**config.mk**
```make
export PLATFORM = asap7
export DESIGN_NAME = i2c_decode_filt_flat
export DESIGN_NICKNAME = d
export VERILOG_FILES = /design/src/rtl/i2c_decode_filt_if.sv /design/src/rtl/i2c_decode_filt.sv /design/src/flat_wrapper.sv
export SDC_FILE = /design/constraint.sdc
export NUM_CORES = 1
export LEC_CHECK = 0
export ABC_AREA = 1
export BUFFER_PORTS_ARGS = -buffer_cell BUFx2_ASAP7_75t_R
export CAP_MARGIN = 20
export CORE_ASPECT_RATIO = 0.8
export CORE_UTILIZATION = 50
export CORNER = BC
export DETAILED_ROUTE_END_ITERATION = 6
export MAX_ROUTING_LAYER = M5
export PLACE_DENSITY = 0.71
export SYNTH_ARGS = -nofsm -noshare
export SYNTH_HDL_FRONTEND = slang
export SYNTH_SLANG_ARGS = --single-unit
```
**constraint.sdc**
```tcl
# times in ps, capacitances in fF
create_clock -name clk -period 190 [get_ports clk]
set_input_delay 0 -clock clk [delete_from_list [all_inputs] [get_ports clk]]
set_output_delay 0 -clock clk [all_outputs]
set_load 10 [all_outputs]
```
**src/rtl/i2c_decode_filt_if.sv**
```systemverilog
// Bundle of the raw I2C lines and the decoded bus events of the slave front-end.
// The master side drives the lines; the slave side is the decoder.
`timescale 1ns/1ps
interface i2c_decode_filt_if;
    logic       scl;
    logic       sda_in;
    logic       start_found;
    logic       stop_found;
    logic       rep_start;
    logic       bus_busy;
    logic [7:0] starting_byte;
    logic       byte_valid;
    logic       address_match;
    logic       gen_call;
    logic       rw_mode;

    modport master (
        output scl, sda_in,
        input  start_found, stop_found, rep_start, bus_busy, starting_byte,
               byte_valid, address_match, gen_call, rw_mode
    );

    modport slave (
        input  scl, sda_in,
        output start_found, stop_found, rep_start, bus_busy, starting_byte,
               byte_valid, address_match, gen_call, rw_mode
    );
endinterface

```
**src/rtl/i2c_decode_filt.sv**
```systemverilog
// I2C slave front-end: synchronises and glitch-filters SCL/SDA, detects START/STOP/
// repeated START and decodes the first byte after each START against the slave address.
`timescale 1ns/1ps
module i2c_decode_filt #(
    parameter int         SYNC_STAGES = 2,
    parameter int         FILTER_LEN  = 3,
    parameter logic [6:0] SLAVE_ADDR  = 7'h78,
    parameter logic [6:0] ADDR_MASK   = 7'h7F,
    parameter logic       GEN_CALL_EN = 1'b1
) (
    input logic              clk,
    input logic              rst,
    i2c_decode_filt_if.slave bus
);
    localparam int CW = $clog2(FILTER_LEN + 1);

    typedef enum logic [1:0] {
        IDLE = 2'd0,
        ADDR = 2'd1,
        DATA = 2'd2
    } state_t;

    logic [SYNC_STAGES-1:0] scl_sync_q, sda_sync_q;
    logic [CW-1:0]          scl_cnt_q, sda_cnt_q;
    logic                   scl_filt_q, sda_filt_q, scl_prev_q, sda_prev_q;
    logic                   scl_sync_s, sda_sync_s;

    state_t     state_q;
    logic [2:0] bit_cnt_q;
    logic [7:0] byte_q;
    logic       start_found_q, stop_found_q, rep_start_q, bus_busy_q;
    logic       byte_valid_q, address_match_q, gen_call_q, rw_mode_q;

    logic       start_s, stop_s, scl_rise_s;
    logic [7:0] byte_next_s;
    logic       addr_hit_s, gen_call_s;

    assign scl_sync_s = scl_sync_q[SYNC_STAGES-1];
    assign sda_sync_s = sda_sync_q[SYNC_STAGES-1];

    // Synchronise both lines, then let the filtered copy follow only after FILTER_LEN stable clocks
    always_ff @(posedge clk or posedge rst) begin
        if (rst) begin
            scl_sync_q <= '1;
            sda_sync_q <= '1;
            scl_filt_q <= 1'b1;
            sda_filt_q <= 1'b1;
            scl_prev_q <= 1'b1;
            sda_prev_q <= 1'b1;
            scl_cnt_q  <= '0;
            sda_cnt_q  <= '0;
        end else begin
            scl_sync_q <= {scl_sync_q[SYNC_STAGES-2:0], bus.scl};
            sda_sync_q <= {sda_sync_q[SYNC_STAGES-2:0], bus.sda_in};
            scl_prev_q <= scl_filt_q;
            sda_prev_q <= sda_filt_q;
            if (scl_sync_s == scl_filt_q) begin
                scl_cnt_q <= '0;
            end else if (scl_cnt_q == CW'(FILTER_LEN - 1)) begin
                scl_filt_q <= scl_sync_s;
                scl_cnt_q  <= '0;
            end else begin
                scl_cnt_q <= scl_cnt_q + CW'(1);
            end
            if (sda_sync_s == sda_filt_q) begin
                sda_cnt_q <= '0;
            end else if (sda_cnt_q == CW'(FILTER_LEN - 1)) begin
                sda_filt_q <= sda_sync_s;
                sda_cnt_q  <= '0;
            end else begin
                sda_cnt_q <= sda_cnt_q + CW'(1);
            end
        end
    end

    // START and STOP need SCL high on both cycles, so neither can coincide with an SCL rise
    assign start_s     = scl_filt_q & scl_prev_q & sda_prev_q & ~sda_filt_q;
    assign stop_s      = scl_filt_q & scl_prev_q & ~sda_prev_q & sda_filt_q;
    assign scl_rise_s  = scl_filt_q & ~scl_prev_q;
    assign byte_next_s = {byte_q[6:0], sda_filt_q};
    assign addr_hit_s  = (((byte_next_s[7:1] ^ SLAVE_ADDR) & ADDR_MASK) == 7'h00);
    assign gen_call_s  = GEN_CALL_EN & (byte_next_s == 8'h00);

    // Bus-state FSM with first-byte capture and registered decode outputs
    always_ff @(posedge clk or posedge rst) begin
        if (rst) begin
            state_q         <= IDLE;
            bit_cnt_q       <= 3'd0;
            byte_q          <= 8'h00;
            start_found_q   <= 1'b0;
            stop_found_q    <= 1'b0;
            rep_start_q     <= 1'b0;
            bus_busy_q      <= 1'b0;
            byte_valid_q    <= 1'b0;
            address_match_q <= 1'b0;
            gen_call_q      <= 1'b0;
            rw_mode_q       <= 1'b0;
        end else begin
            start_found_q <= start_s;
            stop_found_q  <= stop_s;
            rep_start_q   <= 1'b0;
            byte_valid_q  <= 1'b0;
            if (start_s || stop_s) begin
                address_match_q <= 1'b0;
                gen_call_q      <= 1'b0;
                rw_mode_q       <= 1'b0;
            end
            case (state_q)
                IDLE: begin
                    if (start_s) begin
                        state_q    <= ADDR;
                        bit_cnt_q  <= 3'd0;
                        bus_busy_q <= 1'b1;
                    end
                end
                ADDR: begin
                    if (stop_s) begin
                        state_q    <= IDLE;
                        bus_busy_q <= 1'b0;
                    end else if (start_s) begin
                        bit_cnt_q   <= 3'd0;
                        rep_start_q <= 1'b1;
                    end else if (scl_rise_s) begin
                        byte_q <= byte_next_s;
                        if (bit_cnt_q == 3'd7) begin
                            state_q         <= DATA;
                            bit_cnt_q       <= 3'd0;
                            byte_valid_q    <= 1'b1;
                            address_match_q <= addr_hit_s | gen_call_s;
                            gen_call_q      <= gen_call_s;
                            rw_mode_q       <= byte_next_s[0];
                        end else begin
                            bit_cnt_q <= bit_cnt_q + 3'd1;
                        end
                    end
                end
                DATA: begin
                    if (stop_s) begin
                        state_q    <= IDLE;
                        bus_busy_q <= 1'b0;
                    end else if (start_s) begin
                        state_q     <= ADDR;
                        bit_cnt_q   <= 3'd0;
                        rep_start_q <= 1'b1;
                    end
                end
                default: begin
                    state_q    <= IDLE;
                    bus_busy_q <= 1'b0;
                end
            endcase
        end
    end

    assign bus.start_found   = start_found_q;
    assign bus.stop_found    = stop_found_q;
    assign bus.rep_start     = rep_start_q;
    assign bus.bus_busy      = bus_busy_q;
    assign bus.starting_byte = byte_q;
    assign bus.byte_valid    = byte_valid_q;
    assign bus.address_match = address_match_q;
    assign bus.gen_call      = gen_call_q;
    assign bus.rw_mode       = rw_mode_q;
endmodule

```
**src/flat_wrapper.sv**
```systemverilog
// flat-port wrapper written by rule: the top's interface ports become plain ports
module i2c_decode_filt_flat 
#(
    parameter int         SYNC_STAGES = 2,
    parameter int         FILTER_LEN  = 3,
    parameter logic [6:0] SLAVE_ADDR  = 7'h78,
    parameter logic [6:0] ADDR_MASK   = 7'h7F,
    parameter logic       GEN_CALL_EN = 1'b1
)
  (clk, rst, bus_scl, bus_sda_in, bus_start_found, bus_stop_found, bus_rep_start, bus_bus_busy, bus_starting_byte, bus_byte_valid, bus_address_match, bus_gen_call, bus_rw_mode);
  i2c_decode_filt_if bus_i ();
  input logic clk;
  input logic rst;
  input wire logic [$bits(bus_i.scl)-1:0] bus_scl;
  input wire logic [$bits(bus_i.sda_in)-1:0] bus_sda_in;
  output wire logic [$bits(bus_i.start_found)-1:0] bus_start_found;
  output wire logic [$bits(bus_i.stop_found)-1:0] bus_stop_found;
  output wire logic [$bits(bus_i.rep_start)-1:0] bus_rep_start;
  output wire logic [$bits(bus_i.bus_busy)-1:0] bus_bus_busy;
  output wire logic [$bits(bus_i.starting_byte)-1:0] bus_starting_byte;
  output wire logic [$bits(bus_i.byte_valid)-1:0] bus_byte_valid;
  output wire logic [$bits(bus_i.address_match)-1:0] bus_address_match;
  output wire logic [$bits(bus_i.gen_call)-1:0] bus_gen_call;
  output wire logic [$bits(bus_i.rw_mode)-1:0] bus_rw_mode;
  assign bus_i.scl = bus_scl;
  assign bus_i.sda_in = bus_sda_in;
  assign bus_start_found = bus_i.start_found;
  assign bus_stop_found = bus_i.stop_found;
  assign bus_rep_start = bus_i.rep_start;
  assign bus_bus_busy = bus_i.bus_busy;
  assign bus_starting_byte = bus_i.starting_byte;
  assign bus_byte_valid = bus_i.byte_valid;
  assign bus_address_match = bus_i.address_match;
  assign bus_gen_call = bus_i.gen_call;
  assign bus_rw_mode = bus_i.rw_mode;
  i2c_decode_filt #(.SYNC_STAGES(SYNC_STAGES), .FILTER_LEN(FILTER_LEN), .SLAVE_ADDR(SLAVE_ADDR), .ADDR_MASK(ADDR_MASK), .GEN_CALL_EN(GEN_CALL_EN)) u_core (.clk(clk), .rst(rst), .bus(bus_i));
endmodule
```
==> out/metrics.cfg <==
[clock_network]
clkLatencyLatePin_ps=37
cts_buffers=5
htreeDepth=2
cts.repair.resized=0
ctsRootBufferMaster=BUFx2
tritoncts=done
postCtsSetupBuffers=0
cts.sinks=33
clock_path_buffers=2
cts-hold-fix-buffers=10
clk_pin_slew_worst_paths_ps=23

[detailed_routing]
drt_iter0_drc=14
wirelength_um=338
wire_per_inst_um=1.21
drc=0
detail-route-antenna-nets=0
vias_per_cell=5.14
drt-pass1-iter-count=4
num_vias=1439

[timing]
tns_ps=0
period_minus_slack_ps=173
worstMarginPinSlew_ps=97.2
fin_worst_skew_ps=2.74
slew_violations=0
hold_viol_final=0
maxSlewHeadroom=0.696
fin_crit_sh=0.909
setup_violations=0
holdWs_ps=4.73
clock.fmax_mhz=5790
rsz0062_at_grt=false
worst_slack_ps=17.3

[logic_synthesis]
netlist_top_cells_area=DFFASRHQNx1 53%, NOR2x1 9.6%, NAND2x1 7.4%
synth_seq_cells=33
yosysWarnings=1
synth_comb_area_leader=simple AND/OR/NAND/NOR gates
yosysTopAreaCell=DFFASRHQNx1
synthCells=164
synth_compound_area_frac=0.0895
synth.cell_area_um2=23.6
synth_top_flop_cell=DFFASRHQNx1
yosys.area_share.xor_xnor=0.0272
async_flop_share=1.00
synth_simple_gate_area_share=0.271
synth_area_per_cell_um2=0.144
ys_seq_area_frac=0.530
ys_types=22
yosysTopAreaCellShare=0.530
synthAdderAreaFrac=0

[finish]
drive_gt1_frac=0.271
area_delta_synth_final_pct=25.2
multi_input_area_um2=9.16
final_util=0.654
ff_latch_area_um2=12.5
fin_nets=239
n_fill_cell=232
diodes=0

[critical_path]
slowest_delay_ps=65
crit_required_ps=213
worst_setup_path_end_kind=flop
crit_fanout=6
cp_top_family=flip-flops
startpoint_type=flop
critical_path_buf_inv_count=1
worstPathCellList=NOR2x2 -> INVx1 -> NOR2x2 -> OAI21x1 -> NAND2x1 -> OAI21x1
criticalPathCategory=reg -> reg
cpMaxStageDelayCell=DFFASRHQNx1
crit_arrival_ps=196

[placement]
gp_congestion=0.602
io_buffers=19
pre_cts_ws_ps=20.6
hpwl_um=262

[die]
initial_utilization=0.522
core-area_um2=45.2
die_y_um=8.15
die_w_um=9.68
num_io_pins=20
die_area_um2=78.9
rows=22

[pwr]
total_power_mw=0.859
vdd_drop_max_uv=9350
p_per_area_nw_per_um2=29100
leakagePower_nw=13.9

[worst_hold_path]
hp-class=in -> async

[global_route]
overflow=0
grt_use_total=0.0769
first_global_vias=1399
grt_first_pass_wirelength_um=587
grt_max_degree=17

[flow_run]
cap_violations=0

[status]
status=complete, no violations

[cells in the final DEF (no fill, tap or decap), drive strengths merged]
cell       count
NOR3           1
OAI21          5
AND2           2
AO21          12
TIEHI         33
AOI21          4
NOR2          31
XOR2           3
XNOR2          1
BUF           42
AND3           6
INV           36
OR2            4
NAND2         23
DFFASRHQN     33
[layer usage]
| layer | track usage | vias up | wire (um) |
|---|---|---|---|
| M2 | 0.128 | 782 | 131 |
| M5 | 0.0162 | 0 | 5 |
| M1 | - | 589 | - |
| M3 | 0.118 | 52 | 174 |
| M4 | 0.0278 | 16 | 27 |
| M6 | - | 0 | 0 |
| M7 | - | - | 0 |
[power breakdown]
group          switching, mW  internal [mW]  leakage [nW]
sequential            0.0601          0.257          3.50
clock                 0.0873          0.118         0.750
combinational          0.208          0.129          9.62
total                  0.355          0.504          13.9
[final timing paths]
kind | slack (ps) | endpoint | from | depth (start not counted)
min in group clk | 7 | u_core.scl_sync_q[0]$_DFF_PP1_ | bus_scl | 5
worst max-delay path | 17 | u_core.bit_cnt_q[2]$_DFFE_PP0P_ | u_core.scl_filt_q$_DFFE_PP1P_ | 6
worst max register to register | 17 | u_core.bit_cnt_q[2]$_DFFE_PP0P_ | u_core.scl_filt_q$_DFFE_PP1P_ | 6
max in group asynchronous | 123 | u_core.bus.start_found$_DFF_PP0_ | rst | 5
worst min register to register | 30 | u_core.sda_sync_q[1]$_DFF_PP1_ | u_core.sda_sync_q[0]$_DFF_PP1_ | 1
worst min-delay path | 5 | u_core.scl_cnt_q[0]$_DFF_PP0_ | rst | 4
[synth_stat cells, types with 2 or more instances]
master       count
NOR2x2           5
OAI21x1          5
AND3x1           6
NAND2x2          3
AND2x2           2
NOR2x1          26
OR2x2            4
AOI21x1          4
INVx1           33
XOR2x2           3
NAND2x1         20
AO21x1          11
DFFASRHQNx1     33
[worst register-to-register path, stage delays in order, from the launching register on]
cell and delay (ps):
DFFASRHQNx1 65, NOR2x2 19, INVx1 15, NOR2x2 11
OAI21x1 27, NAND2x1 14, OAI21x1 8
[logic make-up after synthesis]
logic type,after synthesis
and+or+nand+nor,67
buffers and inverters,38
DFF,33
AOI/OAI and AO/OA,21
xor gates and xnor gates,4
other,1
[final cells by class]
class | instances | area share
sequential | 33 | 0.423
multi-input combinational | 92 | 0.310
clock buffer | 8 | 0.0321
tap | 44 | 0.0434
tie | 33 | 0.0488
inverter | 36 | 0.0567
timing repair buffer | 34 | 0.0863
[stage by stage]
stage	cells	area, um2
2_1_floorplan	196	25.0
3_3_place_gp	262	27.9
3_5_place_dp	262	27.9
4_1_cts	280	29.6
5_1_grt	280	29.6
6_report	280	29.6
[state kept, by name, summed over array words and instances, names as in the netlist, 2 cells and up]
name                      flops
u_core.bit_cnt_q              3
u_core.state_q                2
u_core.sda_sync_q             2
u_core.scl_sync_q             2
u_core.sda_cnt_q              2
u_core.bus.starting_byte      8
u_core.scl_cnt_q              2
No activity file was read; power rests on OpenSTA's default activity.
